[src/rtl/npu_chain_sequencer_pkg.sv]
// Shared state encoding and default widths for the NPU chain sequencer.
package npu_chain_sequencer_pkg;

  localparam int unsigned DefOrfAwidth  = 4;
  localparam int unsigned DefDramAwidth = 10;
  localparam int unsigned DefTimeout    = 1023;

  typedef enum logic [2:0] {
    StIdle,
    StMvuRst,
    StMvuRun,
    StDrain,
    StFlush,
    StFin
  } seq_state_e;

endpackage

[src/rtl/npu_chain_sequencer_seq_watchdog.sv]
// Wait-state watchdog: counts while enabled, clears on demand, raises a sticky error at TIMEOUT.
module seq_watchdog #(
  parameter int unsigned TIMEOUT = 1023
) (
  input  logic clk,
  input  logic reset,
  input  logic clear_i,
  input  logic count_en_i,
  output logic expired_o,
  output logic err_o
);

  localparam int unsigned CntW = (TIMEOUT > 0) ? $clog2(TIMEOUT + 1) : 1;
  localparam logic [CntW-1:0] CntMax = CntW'(TIMEOUT);

  logic [CntW-1:0] cnt_q;
  logic            err_q;

  assign expired_o = count_en_i && (cnt_q == CntMax);
  assign err_o     = err_q;

  always_ff @(posedge clk) begin
    if (reset) begin
      cnt_q <= '0;
      err_q <= 1'b0;
    end else begin
      if (clear_i || !count_en_i) begin
        cnt_q <= '0;
      end else if (cnt_q != CntMax) begin
        cnt_q <= cnt_q + 1'b1;
      end
      if (expired_o) begin
        err_q <= 1'b1;
      end
    end
  end

endmodule

[src/rtl/npu_chain_sequencer.sv]
// Owns one matrix-vector job: MVU reset/start, ORF drain into the MFU, and result writeback to DRAM.
module npu_chain_sequencer
  import npu_chain_sequencer_pkg::*;
#(
  parameter int unsigned ORF_AWIDTH  = DefOrfAwidth,
  parameter int unsigned DRAM_AWIDTH = DefDramAwidth,
  parameter int unsigned TIMEOUT     = DefTimeout
) (
  input  logic                   clk,
  input  logic                   reset,
  input  logic                   cmd_valid,
  output logic                   cmd_ready,
  input  logic [ORF_AWIDTH:0]    cmd_rows,
  input  logic [DRAM_AWIDTH-1:0] cmd_base,
  input  logic                   cmd_bypass,
  output logic                   reset_mvu,
  output logic                   start_mvu,
  input  logic                   done_mvm,
  output logic [ORF_AWIDTH-1:0]  orf_rd_addr,
  output logic                   in_data_available,
  input  logic                   out_data_available,
  output logic                   wr_sel_bypass,
  output logic [DRAM_AWIDTH-1:0] dram_addr,
  output logic                   dram_write_enable,
  output logic                   busy,
  output logic                   done,
  output logic                   err
);

  localparam logic [ORF_AWIDTH:0] RowOne = 1;

  seq_state_e state_q, state_d;

  logic [ORF_AWIDTH:0]    rows_q;
  logic [DRAM_AWIDTH-1:0] base_q;
  logic                   bypass_q;
  logic [ORF_AWIDTH:0]    ic_q;
  logic [ORF_AWIDTH:0]    wc_q;
  logic                   byp_wr_q;

  logic [ORF_AWIDTH:0] ic_inc;
  logic                in_wb_window;
  logic                mfu_wr;
  logic                wr_en;
  logic                wd_clear;
  logic                wd_count_en;
  logic                wd_expired;
  logic                wd_err;

  assign ic_inc       = ic_q + RowOne;
  assign in_wb_window = (state_q == StDrain) || (state_q == StFlush);
  // MFU results past the last expected row are dropped rather than written.
  assign mfu_wr       = in_wb_window && !bypass_q && out_data_available && (wc_q != rows_q);
  assign wr_en        = bypass_q ? byp_wr_q : mfu_wr;

  always_comb begin
    state_d = state_q;
    unique case (state_q)
      StIdle: begin
        if (cmd_valid) begin
          state_d = (cmd_rows == '0) ? StFin : StMvuRst;
        end
      end
      StMvuRst: state_d = StMvuRun;
      StMvuRun: begin
        if (done_mvm) begin
          state_d = StDrain;
        end else if (wd_expired) begin
          state_d = StFin;
        end
      end
      StDrain: begin
        if (ic_inc == rows_q) begin
          state_d = StFlush;
        end
      end
      StFlush: begin
        if (wc_q == rows_q || wd_expired) begin
          state_d = StFin;
        end
      end
      StFin:   state_d = StIdle;
      default: state_d = StIdle;
    endcase
  end

  always_comb begin
    cmd_ready         = (state_q == StIdle);
    busy              = (state_q != StIdle);
    reset_mvu         = (state_q == StMvuRst);
    start_mvu         = (state_q == StMvuRun);
    done              = (state_q == StFin);
    in_data_available = (state_q == StDrain) && !bypass_q;
    orf_rd_addr       = '0;
    if (state_q == StDrain) begin
      orf_rd_addr = ic_q[ORF_AWIDTH-1:0];
    end
    wr_sel_bypass     = bypass_q;
    err               = wd_err;
    dram_write_enable = wr_en;
    dram_addr         = '0;
    if (wr_en) begin
      dram_addr = base_q + DRAM_AWIDTH'(wc_q);
    end
  end

  assign wd_count_en = (state_q == StMvuRun) || (state_q == StFlush);
  assign wd_clear    = (state_d != state_q) || wr_en;

  seq_watchdog #(
    .TIMEOUT(TIMEOUT)
  ) u_watchdog (
    .clk       (clk),
    .reset     (reset),
    .clear_i   (wd_clear),
    .count_en_i(wd_count_en),
    .expired_o (wd_expired),
    .err_o     (wd_err)
  );

  always_ff @(posedge clk) begin
    if (reset) begin
      state_q  <= StIdle;
      rows_q   <= '0;
      base_q   <= '0;
      bypass_q <= 1'b0;
      ic_q     <= '0;
      wc_q     <= '0;
      byp_wr_q <= 1'b0;
    end else begin
      state_q  <= state_d;
      // Bypass writes trail each ORF issue by the one-cycle ORF read latency.
      byp_wr_q <= (state_q == StDrain) && bypass_q;
      if (state_q == StIdle && cmd_valid) begin
        rows_q   <= cmd_rows;
        base_q   <= cmd_base;
        bypass_q <= cmd_bypass;
        ic_q     <= '0;
        wc_q     <= '0;
      end else begin
        if (state_q == StDrain) begin
          ic_q <= ic_inc;
        end
        if (wr_en) begin
          wc_q <= wc_q + RowOne;
        end
      end
    end
  end

endmodule

[config.mk]
export PLATFORM = ihp-sg13g2
export DESIGN_NAME = npu_chain_sequencer
export DESIGN_NICKNAME = d
export VERILOG_FILES = /design/src/rtl/npu_chain_sequencer_pkg.sv /design/src/rtl/npu_chain_sequencer_seq_watchdog.sv /design/src/rtl/npu_chain_sequencer.sv
export SDC_FILE = /design/constraint.sdc
export NUM_CORES = 1
export LEC_CHECK = 0
export BUFFER_PORTS_ARGS = -buffer_cell sg13g2_buf_1
export CORE_UTILIZATION = 60
export CTS_CLUSTER_SIZE = 8
export DETAILED_ROUTE_END_ITERATION = 10
export PLACE_DENSITY_LB_ADDON = 0.08
export SYNTH_ARGS = -nofsm -noshare
export SYNTH_HDL_FRONTEND = slang
export SYNTH_SLANG_ARGS = --single-unit
[constraint.sdc]
create_clock -name clk -period 1.8 [get_ports clk]
set_input_delay 0.09 -clock clk [delete_from_list [all_inputs] [get_ports clk]]
set_output_delay 0.09 -clock clk [all_outputs]
set_load 0.01 [all_outputs]
==> Yosys cells after proc, flatten, opt, wreduce, memory -nomap -nowiden <==
Index checks and enable logic that the tools add are counted.
Widths: inputs -> output; s select.
{ "totals": {"register_bits": 41, "input_bits": 21, "out_inout_bits": 23, "wordCells": 53} }
{ "op_classes": {"add_sub_neg": 4, "n_eq_ne": 11, "n_mux": 10, "reduce_logical": 19} }
{ "ops": {"columns": ["cell", "n"], "rows": [
  ["$mux 3", 6],
  ["$pmux 3 s5", 1],
  ["$add 10x1->10 const B", 1],
  ["$add 10x5->10", 1],
  ["$add 5x1->5 const B", 2],
  ["$eq 10x10->1 const B", 1],
  ["$eq 5x5->1", 2],
  ["$mux 10", 1],
  ["$ne 10x10->1 const B", 1],
  ["$logic_and 1x1->1", 7],
  ["$eq 3x2->1 const B", 2],
  ["$eq 3x3->1 const B", 2],
  ["$logic_not 5->1", 1],
  ["$logic_or 1x1->1", 5],
  ["$ne 5x5->1", 1],
  ["$mux 4", 1],
  ["$reduce_or 2->1", 2],
  ["$eq 3x1->1 const B", 1],
  ["$logic_not 3->1", 1],
  ["$ne 3x3->1", 1],
  ["$reduce_bool 3->1", 1],
  ["$logic_not 1->1", 2],
  ["$mux 1", 1]
]} }

==> Logic depth before layout (Yosys ltp) <==
Gate-level depths: netlist of run 1.
{ "logic_depth": {"word_depth": 10, "ltp_mapped": 9, "depth_no_buf": 6} }

==> By module <==
Synthesis of run 1 repeated with hierarchy kept, for this count alone.
{ "unflattened": {"hier_cells": 319, "area_unflattened_um2": 4679.2} }
{ "modules_own_cells": {"columns": ["module", "instances", "cells_per_inst", "area_each_um2", "seq_area_each_um2"], "rows": [
  ["npu_chain_sequencer", 1, 255, 3626.9, 1469.7],
  ["seq_watchdog", 1, 64, 1052.4, 538.9]
]} }

==> Least setup slack after synthesis of run 1 <==
OpenSTA, ideal clock, no wires.
{ "synth_path": {"path_kind": "register -> output", "from": "reg wc_q[0]", "to": "out dram_addr[9]", "arrival_time_ns": 1.105, "required_time_ns": 1.710, "setup_slack_ns": 0.605, "stages_incl_launch_ff": 8, "n_path_buf": 1, "path_cell_list": "dfrbpq_1 > buf_8 > a22oi_1 > a21o_1 > a221oi_1 > o21ai_1 > nor3_2 > mux2_1"} }
{ "synth_via": {"elab_chain_cells": 4, "elab_cells_between_ends": 5, "classes_between": "add/sub: 1; eq/ne: 1; mux: 2; reduce/logical: 1"} }
{ "synth_rtl": {"columns": ["item", "line", "text"], "rows": [
  ["start: declaration", "npu_chain_sequencer.sv:38", "logic [ORF_AWIDTH:0] wc_q;"],
  ["start signal: assignment", "npu_chain_sequencer.sv:145", "wc_q <= wc_q + RowOne;"],
  ["branches (longest 3 deep; another with $add 10x5->10)", null, null],
  ["$mux 10 (*)", "npu_chain_sequencer.sv:102", "if (wr_en) begin"],
  ["end: declaration", "npu_chain_sequencer.sv:23", "output logic [DRAM_AWIDTH-1:0] dram_addr,"]
]} }
Every way passes the cells marked *.

==> Worst setup path after layout of run 1 <==
Ends and elaborated chain as after synthesis.

==> impl_metrics.tcl, run 1 <==
set metrics [dict create \
    die_w_um 122 \
    status "finished, final reports clean" \
    overflow 0 \
    vias_per_cell 5.51 \
    maxCapViolations 0 \
    routed_wirelength_um 8160 \
    antenna_found_initial 0 \
    metal2_length_um 4440 \
    syn_area_sq_um 4550 \
    place.gp.congestion 0.527 \
    postRouteAntennaNets 0 \
    vias 2236 \
    clock-skew-final_ns 0.00574 \
    cts.htree.levels 3 \
    finalHoldViolCount 0 \
    p_per_area_nw_per_um2 355 \
    final_nets 422 \
    track_usage 0.0785 \
    row_count 22 \
    clkLatencyLatePin_ns 0.23 \
    end_kind "output port" \
    fp.dieH_um 122 \
    drv_fanout 0 \
    tritoncts "done" \
    finalSetupTns_ns 0 \
    startpoint_type "flop" \
    regToRegEndpoint "wc_q[2]$_SDFFE_PP0P_" \
    grt_pass1_vias 2274 \
    hold_path_class "input pin to flop" \
    crit_arrival_ns 1.58 \
    yosys.area.top_type_share 0.441 \
    report.final.slew_viol_count 0 \
    critPathRequiredTime_ns 1.71 \
    cts_buffers 9 \
    n_tap_cell 0 \
    numPortBuffers 43 \
    io_pins 44 \
    dieArea_sq_um 14900 \
    timing.final.ws_setup_ns 0.132 \
    min_period_over_period 0.926 \
    grt_pass1_wl_um 13100 \
    cp_max_fo 8 \
    dp_hpwl_um 6250 \
    synth_cell_types 33 \
    syn_to_final_growth_pct 15.7 \
    place_ws_ns 0.286 \
    numClockSinks 41 \
    yosysWarnings 1 \
    crit_path_max_incr_delay_ns 0.28 \
    p_leak_nw 135 \
    grt_max_degree 9 \
    ys_top_cells_by_area "dfrbpq_1, nand2_1, a21oi_1, nor2_1, xnor2_1" \
    synth_most_common_cell "nand2_1" \
    synth_area_leader_cell "dfrbpq_1" \
    synthCells 306 \
    cp_cell_sequence "a22oi_1 -> a21o_1 -> a221oi_1 -> o21ai_1 -> buf_4 -> nor3_2 -> mux2_1 -> buf_1" \
    r2r_slack_ns 0.36 \
    path_clk_slew_ns 0.05 \
    synth_common_cells "nand2_1, dfrbpq_1, a21oi_1, nor2_1" \
    cp_slowest_cell "dfrbpq_1" \
    peakVddDrop_uv 2490 \
    criticalPathCategory "flop to output port" \
    synthFlopType "dfrbpq_1" \
    cts_root_buf "buf_4" \
    reg2reg_from "state_q[1]$_SDFF_PP0_" \
    drive_gt1_frac 0.0369 \
    crit_start "wc_q[0]$_SDFFE_PP0P_" \
    clock_path_buffers 2 \
    initialDrtViolationCount 89 \
    initial_core_util 0.634 \
    drc 0 \
    max_clock_freq_mhz 600 \
    wl_per_cell_um 20.1 \
    antennaDiodeCount 0 \
    synth.avg_cell_area_sq_um 14.9 \
    slew_headroom 0.886 \
    ys_ff_latch 41 \
    finalCriticalPeriod_ns 1.67 \
    wl_metal4_um 220 \
    highest_layer "Metal5" \
    first_pass_iters 5 \
    core_area_sq_um 7190 \
    setup_viol 0 \
    metal3RoutedLength_um 3480 \
    rsz0062_at_grt "false" \
    yosysSeqAreaShare 0.441 \
    ff2ff_path_depth 7 \
    worst_pin_slew_ns 0.285 \
    crit_end "dram_addr[9]" \
]
## layer usage
| metal | up-vias | GRT usage |
|---|---|---|
| Metal4 | 2 | 0.00160 |
| Metal2 | 973 | 0.202 |
| Metal5 | - | 0 |
| Metal3 | 46 | 0.120 |
| Metal1 | 1215 | - |
## critical path: cells and delay by family, from the launching register on
| family | cells | cell delay [ns] |
|---|---|---|
| AND/OR/NAND/NOR | 1 | 0.08 |
| flip-flops | 1 | 0.28 |
| buffers and inverters | 2 | 0.19 |
| AO/OA/AOI/OAI | 4 | 0.62 |
| multiplexers | 1 | 0.18 |
## kinds of logic (layout without fill, tap and decap cells)
family	Yosys count	in the layout	synth area share
buf+inv	28	88	0.0570
other cells	1	41	0.00159
simple gates	152	152	0.289
xor+xnor	24	24	0.0765
flops	41	41	0.441
mux	2	2	0.00797
compound gates	58	58	0.126
## stage by stage
step | hold slack (ns) | instances | util | power, W | instance area (sq um)
after floorplan | 0.196 | 346 | - | 0.00142 | 4840
after CTS | 0.0187 | 404 | 0.729 | 0.00188 | 5240
after global placement | 0.260 | 388 | 0.705 | 0.00147 | 5070
after detailed placement | 0.265 | 388 | 0.705 | 0.00147 | 5070
final | 0.0249 | 406 | 0.733 | 0.00187 | 5270
after global routing | 0.00361 | 406 | 0.733 | 0.00194 | 5270
## layout make-up
type,count,area (sq um)
clock buffers,9,131
clock inverters,7,38.1
fillers,363,1920
inverters,13,70.8
multi-input cells,236,2290
flip-flops and latches,41,2010
tie cells,41,298
repair buffers,59,435
## report_power, final
group,internal [W],switching (W),total (W)
registers,0.00127,0.0000271,0.00130
clock network,0.000195,0.000220,0.000416
logic,0.0000618,0.0000963,0.000158
total,0.00153,0.000344,0.00187
## flip-flops by register name, summed over array words and instances (netlist names)
name              cells
base_q               10
byp_wr_q              1
ic_q                  5
rows_q                5
state_q               3
u_watchdog.cnt_q     10
u_watchdog.err_o      1
wc_q                  5
wr_sel_bypass         1
## worst min-delay path by stage
stage | startpoint | to | slack (ns) | cells after the start
6_report | cmd_base[6] | base_q[6]$_SDFFE_PP0P_ | 0.02 | 3
5_1_grt | cmd_base[6] | base_q[6]$_SDFFE_PP0P_ | 0.004 | 3
4_1_cts | cmd_base[3] | base_q[3]$_SDFFE_PP0P_ | 0.02 | 3
3_5_place_dp | cmd_base[8] | base_q[8]$_SDFFE_PP0P_ | 0.26 | 3
3_3_place_gp | cmd_base[5] | base_q[5]$_SDFFE_PP0P_ | 0.26 | 3
2_1_floorplan | cmd_base[0] | base_q[0]$_SDFFE_PP0P_ | 0.20 | 2
## timing repair
action,in CTS,in global routing
hold buffers,0,0
setup endpoints to repair,0,3
setup buffers,0,2
gates resized for setup,0,2
## cell usage in the layout (no fill, tap or decap), drive strengths merged, types with 10 or more instances in the layout
| cell type | instances |
|---|---|
| dfrbpq | 41 |
| nand3 | 11 |
| tiehi | 41 |
| a21oi | 33 |
| xor2 | 10 |
| and2 | 10 |
| inv | 20 |
| nor3 | 11 |
| o21ai | 14 |
| buf | 68 |
| nor2 | 31 |
| xnor2 | 14 |
| nand2 | 53 |
(Power assumes the default switching activity.)
==> run 2, diff against run 1 <==
==> constraint.sdc (replaced) <==
create_clock -name clk -period 1.8 [get_ports clk]
set_input_delay 0.54 -clock clk [delete_from_list [all_inputs] [get_ports clk]]
set_output_delay 0.54 -clock clk [all_outputs]
set_load 0.01 [all_outputs]
==> run 2 against run 1 <==
Highest routed layer is now Metal4; critical endpoint unchanged; the run now ends with negative setup slack unresolved; die area did not move; hold slack improved by 0.29 ns; final area increased by 5.9%.
==> impl_metrics.tcl, run 2 (same netlist as run 1, synthesis figures left out) <==
set metrics [dict create \
    crit_arrival_ns 1.43 \
    criticalPathCategory "flop to output port" \
    vias 2350 \
    tritoncts "done" \
    max_clock_freq_mhz 508 \
    drive_gt1_frac 0.127 \
    fin_util 0.777 \
    worstSetupPathDepth 7 \
    metal3RoutedLength_um 3580 \
    die_w_um 122 \
    wl_metal4_um 241 \
    n_tap_cell 0 \
    final_nets 448 \
    clock_path_buffers 2 \
    whs_path_depth 2 \
    syn_to_final_growth_pct 22.6 \
    wl_per_cell_um 20.2 \
    rsz0062_at_grt "true" \
    dieArea_sq_um 14900 \
    placed_area_sq_um 5180 \
    cp.buffers_inverters 1 \
    worst_pin_slew_ns 0.269 \
    pwr-share-comb 0.094 \
    seqPwrFrac 0.687 \
    reg2reg_from "wc_q[1]$_SDFFE_PP0P_" \
    postRouteAntennaNets 0 \
    io_pins 44 \
    ff2ff_path_depth 11 \
    report.final.slew_viol_count 0 \
    hold_slack_ns 0.313 \
    crit_start "wc_q[1]$_SDFFE_PP0P_" \
    vias_per_cell 5.44 \
    clock-skew-final_ns 0.00545 \
    p_switching_w 0.000352 \
    mostFrequentLayoutCell "buf_1" \
    min_period_over_period 1.09 \
    initialDrtViolationCount 135 \
    most-common-layout-cells "buf_1, nand2_1, tiehi" \
    row_count 22 \
    initial_core_util 0.634 \
    grt_pass1_wl_um 13700 \
    cp_slowest_cell "a221oi_1" \
    peakVddDrop_uv 4400 \
    first_pass_iters 4 \
    finalHoldViolCount 0 \
    core_area_sq_um 7190 \
    track_usage 0.0829 \
    final_area_sq_um 5580 \
    drc 0 \
    place_ws_ns -0.00495 \
    finalCriticalPeriod_ns 1.97 \
    numClockSinks 41 \
    status "finished with violations" \
    grt_max_degree 9 \
    p_leak_nw 126 \
    overflow 0 \
    cp_max_fo 4 \
    metal2_length_um 4930 \
    cp_cell_sequence "a22oi_1 -> a21o_1 -> a221oi_1 -> o21ai_1 -> nor3_2 -> mux2_1 -> buf_2" \
    dp_hpwl_um 6530 \
    cts_root_buf "buf_4" \
    cts_buffers 9 \
    fp.dieH_um 122 \
    startpoint_type "flop" \
    slew_headroom 0.893 \
    setup_viol 6 \
    swShare 0.186 \
    drv_fanout 0 \
    violations "negative setup slack" \
    reg_top3 "base_q: 10 flops, u_watchdog.cnt_q: 10 flops" \
    internal-power_w 0.00154 \
    timing.final.ws_setup_ns -0.170 \
    hold_path_class "flop to flop" \
    crit_family "compound AO/OA/AOI/OAI gates" \
    numPortBuffers 43 \
    path_clk_slew_ns 0.05 \
    critPathRequiredTime_ns 1.26 \
    place.gp.congestion 0.527 \
    min_from "u_watchdog.err_o$_SDFFE_PP0P_" \
    antenna_found_initial 0 \
    cts.htree.levels 3 \
    end_kind "output port" \
    grt_pass1_vias 2315 \
    finalPower_w 0.00189 \
    clockPowerShare 0.219 \
    crit_path_max_incr_delay_ns 0.22 \
    maxCapViolations 0 \
    clkLatencyLatePin_ns 0.23 \
    p_per_area_nw_per_um2 340 \
    antennaDiodeCount 0 \
    routed_wirelength_um 8740 \
]
run 2: cell types whose count changed in the layout (fill, tap and decap cells not counted), moves of 4 or more:
cell | previous run | this run
dfrbpq_1 | 41 | 30
buf_2 | 0 | 19
dfrbpq_2 | 0 | 11
buf_1 | 58 | 64
nor2_1 | 31 | 27
nor2_2 | 0 | 4
run 2: tightest hold or removal path, cell delays in order, from the launching register on:
cell	delay (ns)
dfrbpq_1	0.18
nor2_1	0.07
nor2_1	0.04
run 2: per-layer routing:
| layer | global-route usage | up-vias | part of all wire |
|---|---|---|---|
| Metal1 | - | 1266 | - |
| Metal2 | 0.222 | 1026 | 0.56 |
| Metal3 | 0.122 | 58 | 0.41 |
| Metal4 | 0 | 0 | 0.028 |
| Metal5 | 0 | - | 0 |
run 2: power by group through the flow:
| stage | Combinational (W) | Clock [W] | Sequential (W) |
|---|---|---|---|
| 3_5_place_dp | 0.000162 | 0 | 0.00131 |
| 4_1_cts | 0.000171 | 0.000424 | 0.00130 |
| 2_1_floorplan | 0.000111 | 0 | 0.00131 |
| 6_report | 0.000178 | 0.000414 | 0.00130 |
| 3_3_place_gp | 0.000158 | 0 | 0.00131 |
| 5_1_grt | 0.000200 | 0.000465 | 0.00130 |
run 2: final timing paths:
path	endpoint	slack, ns
min	u_watchdog.err_o$_SDFFE_PP0P_	0.31
max	dram_addr[9]	-0.17
min reg2reg	u_watchdog.err_o$_SDFFE_PP0P_	0.31
max reg2reg	u_watchdog.cnt_q[4]$_SDFFE_PP0P_	0.28
run 2: final cells by class:
cell class,count,area [sq um]
clock buffer,9,131
clock inverter,7,38.1
fill,331,1610
inverter,13,70.8
multi-input combinational,236,2330
sequential,41,2030
tie,41,298
timing repair buffer,85,684
run 2: repair_timing:
| action | 4_1_cts | 5_1_grt |
|---|---|---|
| hold buffers | 0 | 0 |
| setup endpoints to repair | 11 | 11 |
| setup buffers | 9 | 7 |
| pin swaps | 5 | 9 |
| resized for setup | 26 | 15 |
run 2: through the flow:
stage | TNS [ns] | std cells
2_1_floorplan | 0 | 346
6_report | -0.747 | 432
3_3_place_gp | 0 | 401
3_5_place_dp | -0.00495 | 401
5_1_grt | -1.85 | 432
4_1_cts | -0.609 | 426
==> run 3, diff against run 2 <==
--- a/config.mk
+++ b/config.mk
@@ -5,11 +5,12 @@
 export SDC_FILE = /design/constraint.sdc
 export NUM_CORES = 1
 export LEC_CHECK = 0
-export BUFFER_PORTS_ARGS = -buffer_cell sg13g2_buf_1
-export CORE_UTILIZATION = 60
+export BUFFER_PORTS_ARGS = -buffer_cell sg13g2_buf_2
+export CORE_UTILIZATION = 25
 export CTS_CLUSTER_SIZE = 8
 export DETAILED_ROUTE_END_ITERATION = 10
 export PLACE_DENSITY_LB_ADDON = 0.08
+export SETUP_SLACK_MARGIN = 0.2
 export SYNTH_ARGS = -nofsm -noshare
 export SYNTH_HDL_FRONTEND = slang
 export SYNTH_SLANG_ARGS = --single-unit
==> run 3 against run 2 <==
The flow still finishes with violations (negative setup slack); critical path depth unchanged; routed wire length up 8.9%; cell count up 2.5%; via count down 4.0%; register-to-register slack better by 0.08 ns; final area up 3.2%; sequential power about the same; global-route usage down 3.6 points; sequential share of layout area down 1.2 points; first-iteration DRC count down 46%; non-clock buffer count up 11; power up 1.2%; largest cell class unchanged.
==> impl_metrics.tcl, run 3 (same netlist as run 1, synthesis figures left out) <==
set metrics [dict create \
    dieArea_sq_um 28900 \
    violations "negative setup slack" \
    path_clk_slew_ns 0.05 \
    clkLatencyLatePin_ns 0.23 \
    numPortBuffers 43 \
    die_w_um 170 \
    max_clock_freq_mhz 526 \
    fp.dieH_um 170 \
    finalHoldViolCount 0 \
    antennaDiodeCount 0 \
    report.final.slew_viol_count 0 \
    cts_buffers 9 \
    critPathRequiredTime_ns 1.26 \
    place.gp.congestion 0.477 \
    hold_path_class "flop to flop" \
    regToRegEndpoint "wc_q[2]$_SDFFE_PP0P_" \
    first_pass_iters 4 \
    postRouteAntennaNets 0 \
    initialDrtViolationCount 73 \
    n_fill_cell 1248 \
    grt_pass1_wl_um 15000 \
    r2r_slack_ns 0.36 \
    min_period_over_period 1.06 \
    routed_wirelength_um 9520 \
    tritoncts "done" \
    ff_latch_area_sq_um 2020 \
    most-common-layout-cells "buf_2, nand2_1, tiehi" \
    crit_arrival_ns 1.36 \
    vias 2255 \
    clock_path_buffers 2 \
    reg2reg_from "wc_q[2]$_SDFFE_PP0P_" \
    wl_per_cell_um 21.5 \
    worst_pin_slew_ns 0.240 \
    drive_gt1_frac 0.208 \
    whs_path_depth 2 \
    setup_viol 9 \
    clock-skew-final_ns 0.00678 \
    drc 0 \
    cts.htree.levels 3 \
    syn_to_final_growth_pct 26.5 \
    numClockSinks 41 \
    reg_top3 "base_q: 10 flops, u_watchdog.cnt_q: 10 flops" \
    overflow 0 \
    finalCriticalPeriod_ns 1.90 \
    multi_input_area_sq_um 2350 \
    row_count 35 \
    min_from "wr_sel_bypass$_SDFFE_PP0P_" \
    cp_max_fo 4 \
    slew_headroom 0.904 \
    maxCapViolations 0 \
    grt_pass1_vias 2305 \
    dp_hpwl_um 7540 \
    mostFrequentLayoutCell "buf_2" \
    ff2ff_path_depth 10 \
    cts_hold_buf 0 \
    p_per_area_nw_per_um2 333 \
    place_ws_ns 0.0140 \
    io_pins 44 \
    status "finished with violations" \
    rsz0062_at_grt "true" \
    grt_max_degree 9 \
    finalPower_w 0.00192 \
    initial_core_util 0.256 \
    final_area_sq_um 5760 \
    startpoint_type "flop" \
    drv_fanout 0 \
    timing.final.ws_setup_ns -0.100 \
    end_kind "output port" \
    p_leak_nw 760 \
    core_area_sq_um 17800 \
    vias_per_cell 5.09 \
    placed_area_sq_um 5340 \
    antenna_found_initial 0 \
    n_tap_cell 0 \
    final_nets 459 \
    cts_root_buf "buf_4" \
    track_usage 0.0467 \
    hold-path-endpoint "byp_wr_q$_SDFF_PP0_" \
    peakVddDrop_uv 2760 \
    criticalPathCategory "flop to output port" \
]
-- run 3: cell type report --
cell class | count | area share
clock buffer | 9 | 0.0227
clock inverter | 7 | 0.00662
inverter | 13 | 0.0123
multi-input combinational | 236 | 0.408
sequential | 41 | 0.351
tie | 41 | 0.0517
timing repair buffer | 96 | 0.147
-- run 3: worst max-delay path, cell delays in order (launching register included) --
cell	delay [ns]
dfrbpq_2	0.20
a22oi_1	0.07
a21o_1	0.14
a221oi_1	0.19
o21ai_1	0.17
nor3_2	0.10
mux2_1	0.18
buf_2	0.08
-- run 3: power by group --
group	internal [W]	switching (W)	total, W
clock	0.000196	0.000233	0.000429
sequential	0.00127	0.0000193	0.00129
combinational	0.0000826	0.000113	0.000196
total	0.00155	0.000366	0.00192
-- run 3: timing repair --
item | in CTS | in global routing
setup buffers | 12 | 6
resized for setup | 21 | 13
pin swaps | 4 | 4
setup endpoints to repair | 13 | 18
-- run 3: worst max-delay path by stage --
stage | startpoint | slack (ns) | endpoint
floorplan | wc_q[0]$_SDFFE_PP0P_ | 0.17 | dram_addr[9]
global placement | out_data_available | 0.02 | dram_addr[9]
detailed placement | out_data_available | 0.01 | dram_addr[5]
CTS | base_q[0]$_SDFFE_PP0P_ | -0.15 | dram_addr[9]
global route | wc_q[0]$_SDFFE_PP0P_ | -0.26 | dram_addr[9]
finish | wc_q[1]$_SDFFE_PP0P_ | -0.10 | dram_addr[9]
-- run 3: metal layers --
layer / vias up / wire length, um / global-route usage
Metal4: 0 / 63 / 0
Metal2: 947 / 5260 / 0.115
Metal1: 1293 / - / -
Metal3: 15 / 4200 / 0.0756
Metal5: - / 0 / 0
-- run 3: through the flow --
stage                     hold slack, ns  setup TNS, ns  std cells   util
after floorplan                    0.278              0        346      -
after global placement             0.294              0        409  0.300
after detailed placement           0.292              0        409  0.300
after CTS                          0.306         -0.765        437  0.319
after global routing               0.336          -2.15        443  0.324
final                              0.297         -0.685        443  0.324
